===== src/rtl/exp_norm_adjust.sv =====
// exp_norm_adjust: post-addition normaliser for the FP add/sub exponent path.
// Re-normalises the raw mantissa sum one bit per cycle and corrects max_exp to match.
// Flags zero, overflow (exp saturates to all-ones) and underflow (subnormal result).
// Ports:
//   clk, rst            clock (rising edge), synchronous active-high reset
//   in_valid/in_ready   operand handshake (in_ready high only in IDLE)
//   max_exp, sum_in     larger exponent and raw mantissa sum (MSB = carry-out)
//   sign_in/sign_out    result sign, passed through
//   out_valid/out_ready result handshake
//   exp_out, man_out    adjusted exponent and normalised mantissa (hidden bit at MSB)
//   out_sticky          LSB dropped by the carry right-shift
//   zero, overflow, underflow  mutually exclusive result flags
module exp_norm_adjust #(
    parameter int ex_width  = 8,
    parameter int man_width = 24
) (
    input  logic                 clk,
    input  logic                 rst,
    input  logic                 in_valid,
    output logic                 in_ready,
    input  logic [ex_width-1:0]  max_exp,
    input  logic [man_width:0]   sum_in,
    input  logic                 sign_in,
    output logic                 out_valid,
    input  logic                 out_ready,
    output logic [ex_width-1:0]  exp_out,
    output logic [man_width-1:0] man_out,
    output logic                 sign_out,
    output logic                 out_sticky,
    output logic                 zero,
    output logic                 overflow,
    output logic                 underflow
);

    localparam logic [ex_width-1:0] EXP_ONE      = ex_width'(1);
    localparam logic [ex_width-1:0] EXP_ALL_ONES = '1;

    typedef enum logic [1:0] {S_IDLE, S_NORM, S_DONE} state_t;

    state_t                r_state;
    logic [man_width:0]    r_sum;
    logic [ex_width-1:0]   r_exp;

    logic                  w_carry;
    logic [ex_width-1:0]   w_lfa_b;
    logic                  w_lfa_cin;
    logic [ex_width-1:0]   w_exp_adj;
    logic                  w_lfa_cout_unused;

    // One adder serves both directions: +1 on carry, -1 (add all-ones) when shifting left.
    assign w_carry   = r_sum[man_width];
    assign w_lfa_b   = w_carry ? '0 : '1;
    assign w_lfa_cin = w_carry;

    LFA #(.width(ex_width)) u_exp_lfa (
        .i_a    (r_exp),
        .i_b    (w_lfa_b),
        .i_cin  (w_lfa_cin),
        .o_sum  (w_exp_adj),
        .o_cout (w_lfa_cout_unused)
    );

    // Control FSM and registered result outputs.
    always_ff @(posedge clk) begin
        if (rst) begin
            r_state    <= S_IDLE;
            r_sum      <= '0;
            r_exp      <= '0;
            in_ready   <= 1'b0;
            out_valid  <= 1'b0;
            exp_out    <= '0;
            man_out    <= '0;
            sign_out   <= 1'b0;
            out_sticky <= 1'b0;
            zero       <= 1'b0;
            overflow   <= 1'b0;
            underflow  <= 1'b0;
        end else begin
            case (r_state)
                S_IDLE: begin
                    in_ready <= 1'b1;
                    if (in_valid && in_ready) begin
                        r_sum      <= sum_in;
                        // Subnormal operands behave as if their exponent were 1.
                        r_exp      <= (max_exp == '0) ? EXP_ONE : max_exp;
                        sign_out   <= sign_in;
                        out_sticky <= 1'b0;
                        zero       <= 1'b0;
                        overflow   <= 1'b0;
                        underflow  <= 1'b0;
                        in_ready   <= 1'b0;
                        r_state    <= S_NORM;
                    end
                end
                S_NORM: begin
                    if (r_sum == '0) begin
                        exp_out   <= '0;
                        man_out   <= '0;
                        zero      <= 1'b1;
                        out_valid <= 1'b1;
                        r_state   <= S_DONE;
                    end else if (w_carry) begin
                        exp_out    <= w_exp_adj;
                        man_out    <= r_sum[man_width:1];
                        out_sticky <= r_sum[0];
                        if (w_exp_adj == EXP_ALL_ONES) begin
                            overflow <= 1'b1;
                            man_out  <= '0;
                        end
                        out_valid <= 1'b1;
                        r_state   <= S_DONE;
                    end else if (r_sum[man_width-1]) begin
                        exp_out   <= r_exp;
                        man_out   <= r_sum[man_width-1:0];
                        out_valid <= 1'b1;
                        r_state   <= S_DONE;
                    end else if (r_exp == EXP_ONE) begin
                        // Exponent floor reached: leave the mantissa denormalised.
                        exp_out   <= '0;
                        man_out   <= r_sum[man_width-1:0];
                        underflow <= 1'b1;
                        out_valid <= 1'b1;
                        r_state   <= S_DONE;
                    end else begin
                        r_sum <= {r_sum[man_width-1:0], 1'b0};
                        r_exp <= w_exp_adj;
                    end
                end
                S_DONE: begin
                    if (out_ready) begin
                        out_valid <= 1'b0;
                        in_ready  <= 1'b1;
                        r_state   <= S_IDLE;
                    end
                end
                default: begin
                    r_state <= S_IDLE;
                end
            endcase
        end
    end

endmodule

// LFA: width-bit adder with carry-in and carry-out, used for exponent +/-1.
module LFA #(
    parameter int width = 8
) (
    input  logic [width-1:0] i_a,
    input  logic [width-1:0] i_b,
    input  logic             i_cin,
    output logic [width-1:0] o_sum,
    output logic             o_cout
);

    logic [width:0] w_full;

    assign w_full = {1'b0, i_a} + {1'b0, i_b} + {{width{1'b0}}, i_cin};
    assign o_sum  = w_full[width-1:0];
    assign o_cout = w_full[width];

endmodule


===== config.mk =====
export PLATFORM = asap7
export DESIGN_NAME = exp_norm_adjust
export DESIGN_NICKNAME = d
export VERILOG_FILES = /design/src/rtl/exp_norm_adjust.sv
export SDC_FILE = /design/constraint.sdc
export NUM_CORES = 1
export LEC_CHECK = 0
export ABC_AREA = 1
export BUFFER_PORTS_ARGS = -buffer_cell BUFx2_ASAP7_75t_R
export CAP_MARGIN = 20
export CORE_MARGIN = 0.5
export CORE_UTILIZATION = 40
export CORNER = BC
export DETAILED_ROUTE_END_ITERATION = 7
export REMOVE_ABC_BUFFERS = 1
export SYNTH_ARGS = -nofsm -noshare
export SYNTH_HDL_FRONTEND = slang
export SYNTH_SLANG_ARGS = --single-unit

===== constraint.sdc =====
# times in ps, capacitances in fF
create_clock -name clk -period 280 [get_ports clk]
set_clock_uncertainty 5 [all_clocks]
set_input_delay 56 -clock clk [delete_from_list [all_inputs] [get_ports clk]]
set_output_delay 56 -clock clk [all_outputs]
set_load 5 [all_outputs]

; Yosys cells after proc, flatten, opt, wreduce, memory -nomap -nowiden
; Index checks and enable logic that the tools add are counted.
[totals]
ff_bits = 74
in_bits = 38
out_inout_bits = 39
word_cells = 104
[classes]
addsub = 2
eq_ne = 15
muxes = 53
n_reduce_logical = 20
[ops]
columns = operator, n
row1 = 2-to-1 mux 24 bit, 7
row2 = 2-to-1 mux 8 bit, 11
row3 = 2-to-1 mux 25 bit, 3
row4 = case mux 25 bit (2 select lines), 1
row5 = logical NOT 25 bit, 1
row6 = != test 2 bit (second input constant), 10
row7 = 2-to-1 mux 1 bit, 17
row8 = case mux 8 bit (2 select lines), 1
row9 = 2-to-1 mux 2 bit, 6
row10 = case mux 1 bit (2 select lines), 6
row11 = AND reduction 3 bit, 4
row12 = AND reduction 6 bit, 2
row13 = adder 8 x 1 -> 8 bit, 1
row14 = adder 8 bit, 1
row15 = equality test 8 x 1 -> 1 bit (second input constant), 1
row16 = equality test 8 bit (second input constant), 1
row17 = logical NOT 8 bit, 1
row18 = AND reduction 4 bit, 2
row19 = case mux 2 bit (3 select lines), 1
row20 = AND reduction 2 bit, 3
row21 = nonzero test 2 bit, 3
row22 = != test 5 bit (second input constant), 1
row23 = AND reduction 5 bit, 1
row24 = nonzero test 4 bit, 1
row25 = 4 further kinds, 4

; Depth between registers and ports, before layout
; Gate-level depths: netlist (run 1).
[logic_depth]
depth_word = 8
ltp_mapped = 16
mapped_depth_nobuf = 12

; By module
; From an unflattened synthesis (run 1), not the netlist that was laid out.
[hier_totals]
cells_unflattened = 640
hier_area_um2 = 80.890
[by_module_without_submodules]
columns = module, n_inst, cells_per_inst, area_each_um2, seq_area_each_um2
row1 = exp_norm_adjust, 1, 562, 72.229, 21.578
row2 = LFA, 1, 78, 8.661, 0.000

; Least setup slack after synthesis (run 1)
; Ideal clock, no wire load.
[synth_path]
kind = flip-flop to flip-flop
from = register r_sum[24]
to = register man_out[16]
arrival_ps = 295.5
t_required_ps = 259.6
setup_slack_ps = -35.9
stages_incl_launch_ff = 16
cell_sequence = DFFHQNx1 > INVx2 > BUFx4f > BUFx6f > BUFx2 > FAx1 > NAND2x1 > OAI21x1 > NAND2x1 > AOI21x1 > NAND2x1 > NOR2x1 > AOI21x1 > BUFx6f > NAND2x1 > AOI21x1
[synth_between]
elab_chain_len = 7
word_cells_on_any_way = 10
cone_classes = add/sub (2) / eq/ne (1) / mux (4) / reduce/logical (3)
[synth_lines]
columns = element, line_no
row1 = from (decl), 41  ; logic [man_width:0] r_sum;
row2 = from (signal assigned), 83  ; r_sum <= sum_in;
row3 = from (signal assigned), 125  ; r_sum <= {r_sum[man_width-1:0], 1'b0};
row4 = 2-to-1 mux 8 bit, 52  ; assign w_lfa_b = w_carry ? '0 : '1;
row5 = adder 8 bit, 158  ; assign w_full = {1'b0, i_a} + {1'b0, i_b} + {{width{1'b0}}, i_cin};
row6 = adder 8 x 1 -> 8 bit, 158
row7 = equality test 8 bit, 106  ; if (w_exp_adj == EXP_ALL_ONES) begin
row8 = 2-to-1 mux 24 bit, 106
row9 = 2-to-1 mux 24 bit, 102  ; end else if (w_carry) begin
row10 = 2-to-1 mux 24 bit, 96  ; if (r_sum == '0) begin
row11 = to (signal assigned), 104  ; man_out <= r_sum[man_width:1];
row12 = to (signal assigned), 114  ; man_out <= r_sum[man_width-1:0];
row13 = to (signal assigned), 120  ; man_out <= r_sum[man_width-1:0];
row14 = to (decl), 27  ; output logic [man_width-1:0] man_out,
; Parallel ways exist; a longest one is shown, timed or not.
; A chain may end at the register's enable or synchronous reset.

; Worst setup path after layout (run 1)
[layout_path]
from = register r_sum[24]
to = register man_out[3]
; Same word-level chain as after synthesis.

==> results of run 1 <==
## cell families (layout without fill, tap and decap cells)
family / after synthesis / count (layout)
adder cells (fa/ha/maj): 1 / 1
XOR/XNOR: 14 / 14
buffers and inverters: 119 / 202
AO/OA/AOI/OAI: 223 / 223
flip-flops: 74 / 74
AND/OR/NAND/NOR: 128 / 128
## cells in the mapped netlist
library cell   n  share of area
AND2x2        13          0.017
XOR2x1         1         0.0026
DFFHQNx1      74           0.32
BUFx4          2         0.0030
NAND3x1        5          0.012
BUFx3          4         0.0052
AO21x1        68          0.088
AO32x1         1         0.0017
OA211x2        1         0.0017
AND3x1        15          0.020
NOR2x2         2         0.0043
XNOR2x2        4         0.0095
INVx2          3         0.0026
AO21x2         1         0.0015
AND4x1         9          0.014
AOI22x1       22          0.048
INVx1         82          0.053
NAND2x1       47          0.061
AOI21x1       67           0.12
NOR2x1        29          0.038
BUFx2         20          0.022
OAI21x1       15          0.026
OR4x1          2         0.0030
XOR2x2         9          0.021
OR2x2          3         0.0039
OA21x2        42          0.064
AOI211x1       5          0.013
BUFx4f         2         0.0035
BUFx6f         6          0.013
FAx1           1         0.0030
AO22x1         1         0.0020
NAND2x2        3         0.0065
## worst min-delay path by stage
stage          startpoint          to  depth (start not counted)
3_5_place_dp    underflow   underflow                          1
4_1_cts           sign_in    sign_out                          2
6_report          sign_in    sign_out                          2
3_3_place_gp    underflow   underflow                          1
5_1_grt           sign_in    sign_out                          2
2_1_floorplan  exp_out[0]  exp_out[0]                          1
## sequential cells by signal, indices dropped and copies added, names as in the netlist, 2 cells and up
signal,cells
exp_out,8
r_sum,25
r_state,2
r_exp,8
man_out,24
## where the power goes
group,total [mW],internal [mW],switching [mW]
sequential,0.542,0.486,0.0561
clock,0.371,0.211,0.160
combinational,0.674,0.279,0.395
total,1.59,0.976,0.611
## metrics by stage
stage	setup TNS (ps)	std cells	worst slack (ps)
after floorplan	-15736	525	-302.9
after global placement	0	715	12.41
after detailed placement	0	715	9.072
after CTS	0	731	10.58
after global routing	0	736	2.518
final	0	736	13.20
## final cells by class
type	count	area [um^2]	share of cell area
repair buffers	101	8.077	0.1044
inverters	85	3.762	0.04861
clock buffers	13	2.143	0.02769
multi-input cells	366	38.83	0.5017
well taps	94	2.741	0.03542
clock inverters	3	0.2624	0.003391
flip-flops and latches	74	21.58	0.2788
## layer usage
metal  routed length, um  GRT usage
M7                     0          0
M2                   586     0.2166
M3                   696     0.1834
M4                    94    0.01800
M5                    35    0.02768
M6                     0          0
==> results.md, run 1 <==
* Run status: finished clean
* Worst setup EP type: register
* Vias in the first global route at 4714
* Via density at 6.713
* Site row count at 47
* Total CTS buffers at 9
* Cts hold-fix bufs at 0
* Critical path peak fanout at 14
* Core Footprint at 163.8 um^2
* Placed cell area at roughly 74 um^2
* I/O Buffers at between 70 and 80
* Most frequent cells in the layout: 82 x INVx1, 76 x BUFx2, 74 x DFFHQNx1
* Root Driver: BUFx4
* Synth cell types at 32
* Clk buf depth at 2
* Leakage at 48.30 nW
* HPWL Detailed at around 1 mm
* Hold_ws at 15.83 ps
* First-pass GRT wire length at about 2.3 mm
* Die X at 13.97 um
* Startpoint Class: register
* Drt pass-1 iters at 6
* Worst EP arrival at 302 ps
* Io pins at 77
* Detailed Route Iter0 Violations at 59
* R2r endpoint: man_out[3]
* CTS sink cnt at 74
* CTS H-Tree Depth at 3
* Placer Congestion at 0.5438
* Post-Syn Area at 67.29 um^2
* Post-layout minimum cycle time at 266.8 ps
* Critical path, cell by cell: BUFx6f > XOR2x2 > NOR2x1 > AND2x2 > NAND2x1 > NAND2x1 > AOI21x1 > NOR2x2 > AOI21x1 > BUFx3 > NAND2x1 > AOI21x1
* Synth warn at 1
* XOR/XNOR Fraction of Synth Area at 0.03359
* Crit-path max cell delay at ~48 ps
* Reg2Reg Setup Slack at around 13 ps
* Register-to-Register Path Depth at 12
* Largest delay share family, worst path: simple AND/OR/NAND/NOR gates
* CTS resizes at 0
* WP depth at 12
* Die area at 195.1 um^2
* Routed Antenna Nets at 0
* FILL cells at 869
* DR WL/cell at between 1.5 and 2 um
* WP data required at about 320 ps
* Seq/Total Area, Yosys at 0.3207
* CTS tree: done
* DRC at 0
* GRT Residual Overflow at 0
* Adder-Cell Fraction of Synth Area at 0.003034
* Syn_area_per_cell at 0.1204 um^2
* FF+latch count, synth at between 70 and 80
* Post-Syn Instances at 559
* Final slew viol count at 0
* Crit. Startpoint: r_sum[24]
* Hold Path Class: primary input to register
* Final instance area at 77.39 um^2
* Vias at 4941
* WS Path Type: register to register
* Share of cells above drive strength 1 at 0.3084
* Final #Nets at between 600 and 700
* Period utilization at 0.9529
* Largest family of logic cells by synthesized area: compound AO/OA/AOI/OAI gates
* Reg clk slew, reported paths at 19 ps
* Setup crit end: man_out[3]
* # setup viols final at 0
* CP bufs+invs at 2
* Post-CTS Setup Bufs at 0
* Simple-gate share of the synthesized area at 0.1785
* Final hold viol count at 0
* Diode count at 0
* Power Density at 20510 nW/um^2
* Commonest non-fill, non-tap cell in the layout: INVx1
* Largest net degree at the start of global routing at 47
* Maximum VDD drop at 4.191 mV
* Initial Util at 0.4108
* Worst slew margin at 0.6330
* RR Startpoint: r_sum[24]
* Final Total Pwr at around 1.6 mW
* Synth-to-Final Area Change at 15.02%
* Global Route Usage Sum at 0.09195
* Die Height at 13.97 um
* Clock latency at the later pin of the worst-skew pair at 49 ps
* Crit-path slowest cell: DFFHQNx1
* Max-cap violations at 0
* Worst-Margin Slew at about 120 ps
* Highest clock rate at 3748 MHz
* Unrepaired setup endpoints after global routing: no
* Final core utilization at 0.4725
* Post-Route WL at approximately 1.4 mm
* Compound-cell area share of the yosys netlist at 0.3619
Power figures use the tool's default switching activity.
==> run 2, diff against run 1 <==
- clock period: 280 -> 320 ps (I/O delays scaled with it)
==> run 2 against run 1 <==
  * Utilization decreased by 0.88 points
  * Power decreased by 16%
  * Routed wire length fell by 2.7%
  * Critical path depth unchanged
  * Die area unchanged
  * Cell area is 1.9% lower
  * Setup slack improved by 19 ps
  * Register-to-register slack better by 19 ps
  * Highest routed layer unchanged
==> results.md, run 2 (synthesis results as in run 1) <==
* Run status: finished clean
* P_sw at around 0.52 mW
* Clock network fraction of design power at 0.208
* Final #Nets at 667
* Largest net degree at the start of global routing at 37
* Max-cap violations at 0
* Unrepaired setup endpoints after global routing: no
* Vias in the first global route at around 4.7k
* Core Footprint at around 160 um^2
* Worst-Margin Slew at a little over 100 ps
* Global Route Usage Sum at 0.09067
* Clk buf depth at 2
* DR WL/cell at 1.890 um
* Total CTS buffers at 9
* Initial Util at 0.4108
* WP data required at 355 ps
* Die area at 195.1 um^2
* Post-Route WL at ~1.4 mm
* Diode count at 0
* Die Height at 13.97 um
* Leakage at 46.24 nW
* First-pass GRT wire length at around 2.2 mm
* Critical path peak fanout at 24
* M3 WL at 646 um
* Drt pass-1 iters at 2
* Worst setup EP type: register
* Io pins at 77
* Inst Count DP at 711
* Highest clock rate at 3479 MHz
* Most frequent cells in the layout: 82 x INVx1, 77 x BUFx2, 74 x DFFHQNx1
* Final hold viol count at 0
* Synth-to-Final Area Change at 12.87%
* Power Density at 17470 nW/um^2
* Reg clk slew, reported paths at 18 ps
* Share of cells above drive strength 1 at 0.2986
* Commonest non-fill, non-tap cell in the layout: INVx1
* Setup slack after layout at around 33 ps
* Net Sw Frac at 0.3924
* Site row count at 47
* Final slew viol count at 0
* HPWL Detailed at approximately 990 um
* Max reg flops at 25
* Dpl ws at ~36 ps
* CTS resizes at 0
* Largest regs: r_sum (25), man_out (24)
* Post-CTS Setup Bufs at 0
* Routed Antenna Nets at 0
* Clock latency at the later pin of the worst-skew pair at 48 ps
* Placer Congestion at 0.5364
* DRC at 0
* Reg power frac at 0.361
* Via density at between 6 and 7
* M4 WL at 90 um
* Die X at 13.97 um
* Period utilization at 0.8983
* Vias at 4932
* Detailed Route Iter0 Violations at 77
* Cts hold-fix bufs at 0
* # setup viols final at 0
* Wire length on M2 at a little under 600 um
* Maximum VDD drop at about 3.3 mV
* CTS tree: done
* Worst EP arrival at 322 ps
* CTS H-Tree Depth at 3
* Worst slew margin at 0.6797
* GRT Residual Overflow at 0
* Root Driver: BUFx4
* Fin cells at 727
* Hold Path Class: primary input to register
* Startpoint Class: register
* Internal power at 0.8064 mW
* Comb pwr share at 0.432
* CTS sink cnt at 74
* Top reg by flops: r_sum
* WS Path Type: register to register
* Post-layout minimum cycle time at 287.4 ps
* I/O Buffers at 76
## run 2: cell types whose count changed in the layout (fill, tap and decap cells not counted), sizes merged
| cell | change |
|---|---|
| INV | -1 |
| BUF | -8 |
## run 2: power by group through the flow
stage | Combinational [mW] | Clock (mW) | Sequential, mW
floorplan | 0.485 | 0 | 0.491
global placement | 0.570 | 0 | 0.492
detailed placement | 0.573 | 0 | 0.493
CTS | 0.575 | 0.281 | 0.479
global route | 0.600 | 0.290 | 0.482
finish | 0.573 | 0.276 | 0.479
## run 2: metal layers
layer | up-vias | part of all wire | global-route usage
M6 | 0 | 0 | 0
M1 | 1991 | - | -
M5 | 0 | 0.031 | 0.03109
M2 | 2650 | 0.43 | 0.2137
M3 | 240 | 0.47 | 0.1760
M4 | 51 | 0.066 | 0.02025
M7 | - | 0 | 0
## run 2: critical path, cell delays in order, from the launching register on
cell and delay (ps):
DFFHQNx1 52, BUFx6f 25, XOR2x2 37, NOR2x1 11, AND2x2 22, NAND2x1 13, NAND2x1 12, AOI21x1 14
NOR2x2 15, AOI21x1 11, BUFx6f 27, NAND2x1 11, AOI21x1 10
## run 2: path summary, 6_finish.rpt
path         slack (ps)         end  cells after the start  startpoint
max                  33  man_out[3]                     12   r_sum[24]
min reg2reg          32    overflow                      1    overflow
min                  25   r_sum[24]                      2  sum_in[24]
max reg2reg          33  man_out[3]                     12   r_sum[24]
## run 2: through the flow
step	total power, mW	area [um^2]	hold WS, ps	setup TNS, ps	utilization
after floorplan	0.9755	64.17	30.12	-12974	-
after global placement	1.062	73.96	31.28	0	0.4516
after detailed placement	1.065	73.96	31.48	0	0.4516
after CTS	1.335	75.95	23.02	0	0.4637
after global routing	1.373	75.95	20.85	0	0.4637
final	1.327	75.95	24.78	0	0.4637
## run 2: final cells by class
cell class,instances,area [um^2]
Multi-Input combinational cell,366,38.83
Inverter,85,3.762
Tap cell,94,2.741
Clock buffer,14,1.808
Timing Repair Buffer,92,7.057
Fill cell,886,87.83
Clock inverter,2,0.1750
Sequential cell,74,21.58
==> run 3, diff against run 2 <==
- ABC_AREA: 1 -> unset
==> run 3 against run 2 <==
  * Clock-buffer cell count is the same
  * Utilization decreased by 1.0 points
  * Cell area decreased by 7.9%
  * Critical endpoint is now r_exp[2]
  * Largest cell class unchanged
  * Highest routed layer unchanged
==> results.md, run 3 <==
* Run status: finished clean
* Max reg flops at 25
* Final core utilization at 0.4535
* Comb pwr share at 0.323
* Placer Congestion at 0.5272
* Total CTS buffers at 9
* Routed Antenna Nets at 0
* CTS sink cnt at 74
* Drt pass-1 iters at 4
* Synth warn at 1
* Storage cell area at around 22 um^2
* First-pass GRT wire length at 2.135 mm
* Post-layout minimum cycle time at 292.9 ps
* Diode count at 0
* DRC at 0
* Most frequent cells in the layout: 77 x INVx1, 77 x BUFx2, 74 x DFFHQNx1
* Unrepaired setup endpoints after global routing: no
* Worst slew margin at 0.5447
* Multi-input gate area at 33.08 um^2
* Clock network fraction of design power at 0.269
* Die X at between 10 and 15 um
* Final hold viol count at 0
* Worst-Margin Slew at 145.7 ps
* Critical path peak fanout at 27
* Maximum VDD drop at approximately 3.4 mV
* Largest regs: r_sum (25), man_out (24)
* Yosys top cell by area: DFFHQNx1
* Leakage at 41.92 nW
* CTS tree: done
* Die Height at 13.48 um
* Post-Route WL at 1.358 mm
* Worst setup EP type: register
* Seq/Total Area, Yosys at 0.3464
* Io pins at 77
* CTS H-Tree Depth at 3
* Post-Syn Area at ~62 um^2
* Power Density at 15640 nW/um^2
* Final #Nets at 570
* Site row count at 46
* Most frequent cells after synthesis: 77 x INVx1, 74 x DFFHQNx1, 43 x OA211x2
* Final Total Pwr at 1.094 mW
* Highest clock rate at 3414 MHz
* GRT Residual Overflow at 0
* Setup TNS at 0 ps
* Root Driver: BUFx4
* Startpoint Class: register
* Initial Util at 0.4038
* Most common cell in the netlist: INVx1
* Synth cell types at 37
* Vias in the first global route at 4336
* DR WL/cell at ~2.2 um
* Register-to-Register Path Depth at 7
* Largest net degree at the start of global routing at 36
* FILL cells at 828
* Global Route Usage Sum at 0.09442
* Worst EP arrival at 324 ps
* Vias at 4673
* WS Path Type: register to register
* FF+latch count, synth at 74
* Synth top area cells: DFFHQNx1 35%, OA211x2 8.1%, NAND2x1 5.6%
* Period utilization at 0.9153
* Inst Count DP at slightly above 600
* Post-Syn Instances at 472
* Synth top area share at 0.3464
* Net Sw Frac at 0.3326
* Clk buf depth at 2
* Syn_area_per_cell at 0.1320 um^2
* Top reg by flops: r_sum
* Cts hold-fix bufs at 0
* Internal power at 0.7301 mW
* Die area at 181.7 um^2
* Hold Path Class: primary input to register
* Clock latency at the later pin of the worst-skew pair at 48 ps
* Via density at 7.441
* WP data required at ~350 ps
* Core Footprint at 154.3 um^2
* Main synth FF type: DFFHQNx1
* # setup viols final at 0
* Detailed Route Iter0 Violations at around 180
* CTS resizes at 0
* HPWL Detailed at 943.4 um
* Share of cells above drive strength 1 at 0.3881
* Reg power frac at 0.408
* Final slew viol count at 0
* Synth-to-Final Area Change at 12.31%
* Synth async-reset ratio at 0
* WHS Path Cells at 2
* P_sw at 0.3639 mW
* Fin cells at 628
* Post-CTS Setup Bufs at 0
* Max-cap violations at 0
* Hold_ws at 29.36 ps
* I/O Buffers at 76
* Reg clk slew, reported paths at roughly 18 ps
==> run 3: cell count changes in the layout (fill, tap and decap cells not counted), sizes merged, moves of 7 or more <==
cell,before,now
NAND2,50,40
XOR2,10,0
INV,87,80
AOI22,22,1
AO221,0,23
OR3,0,15
AOI21,67,8
OA21,42,10
NOR2,31,8
OAI21,15,5
OA211,1,43
OA22,0,23
OAI22,0,23
AO21,69,13
==> run 3: routing by layer <==
metal | global-route usage | wire, um
M3 | 0.1803 | 636
M5 | 0.02835 | 32
M7 | 0 | 0
M4 | 0.02146 | 143
M2 | 0.2311 | 545
M6 | 0 | 0
==> run 3: power groups by stage <==
stage | Combinational (mW) | Sequential [mW] | Clock [mW]
after floorplan | 0.276 | 0.460 | 0
after global placement | 0.350 | 0.459 | 0
after detailed placement | 0.352 | 0.459 | 0
after CTS | 0.353 | 0.446 | 0.298
after global routing | 0.369 | 0.448 | 0.310
final | 0.353 | 0.446 | 0.295
==> run 3: final timing paths <==
path                   from    endpoint  slack, ps
hold reg to reg    r_sum[1]  man_out[1]         32
hold / removal      sign_in    sign_out         29
setup / recovery  r_sum[23]    r_exp[2]         27
setup reg to reg  r_sum[23]    r_exp[2]         27
==> run 3: kinds of logic after synthesis <==
group,synth area share
AOI/OAI and AO/OA,0.3493
xor gates and xnor gates,0.01287
DFF,0.3464
adders and majority gates,0.003277
buffers and inverters,0.1224
and+or+nand+nor,0.1657
==> run 3: through the flow <==
step	area (um^2)	setup WS (ps)
final	69.95	27.12
after global routing	69.95	16.82
after CTS	69.95	27.76
after detailed placement	67.80	34.00
after global placement	67.80	38.45
after floorplan	58.09	-66.63
==> run 3: area by class of cell <==
cell class	instances	area share
tap	92	0.03835
clock inverter	2	0.002084
inverter	78	0.04898
sequential	74	0.3085
timing repair buffer	91	0.1005
clock buffer	14	0.02876
multi-input combinational	277	0.4729
==> run 3: worst max-delay path: stages (launching register included) <==
cell	delay [ps]
DFFHQNx1	57
AND2x2	25
AND4x1	24
AND5x2	36
OA21x2	37
INVx2	37
OA211x2	45
AOI211x1	11
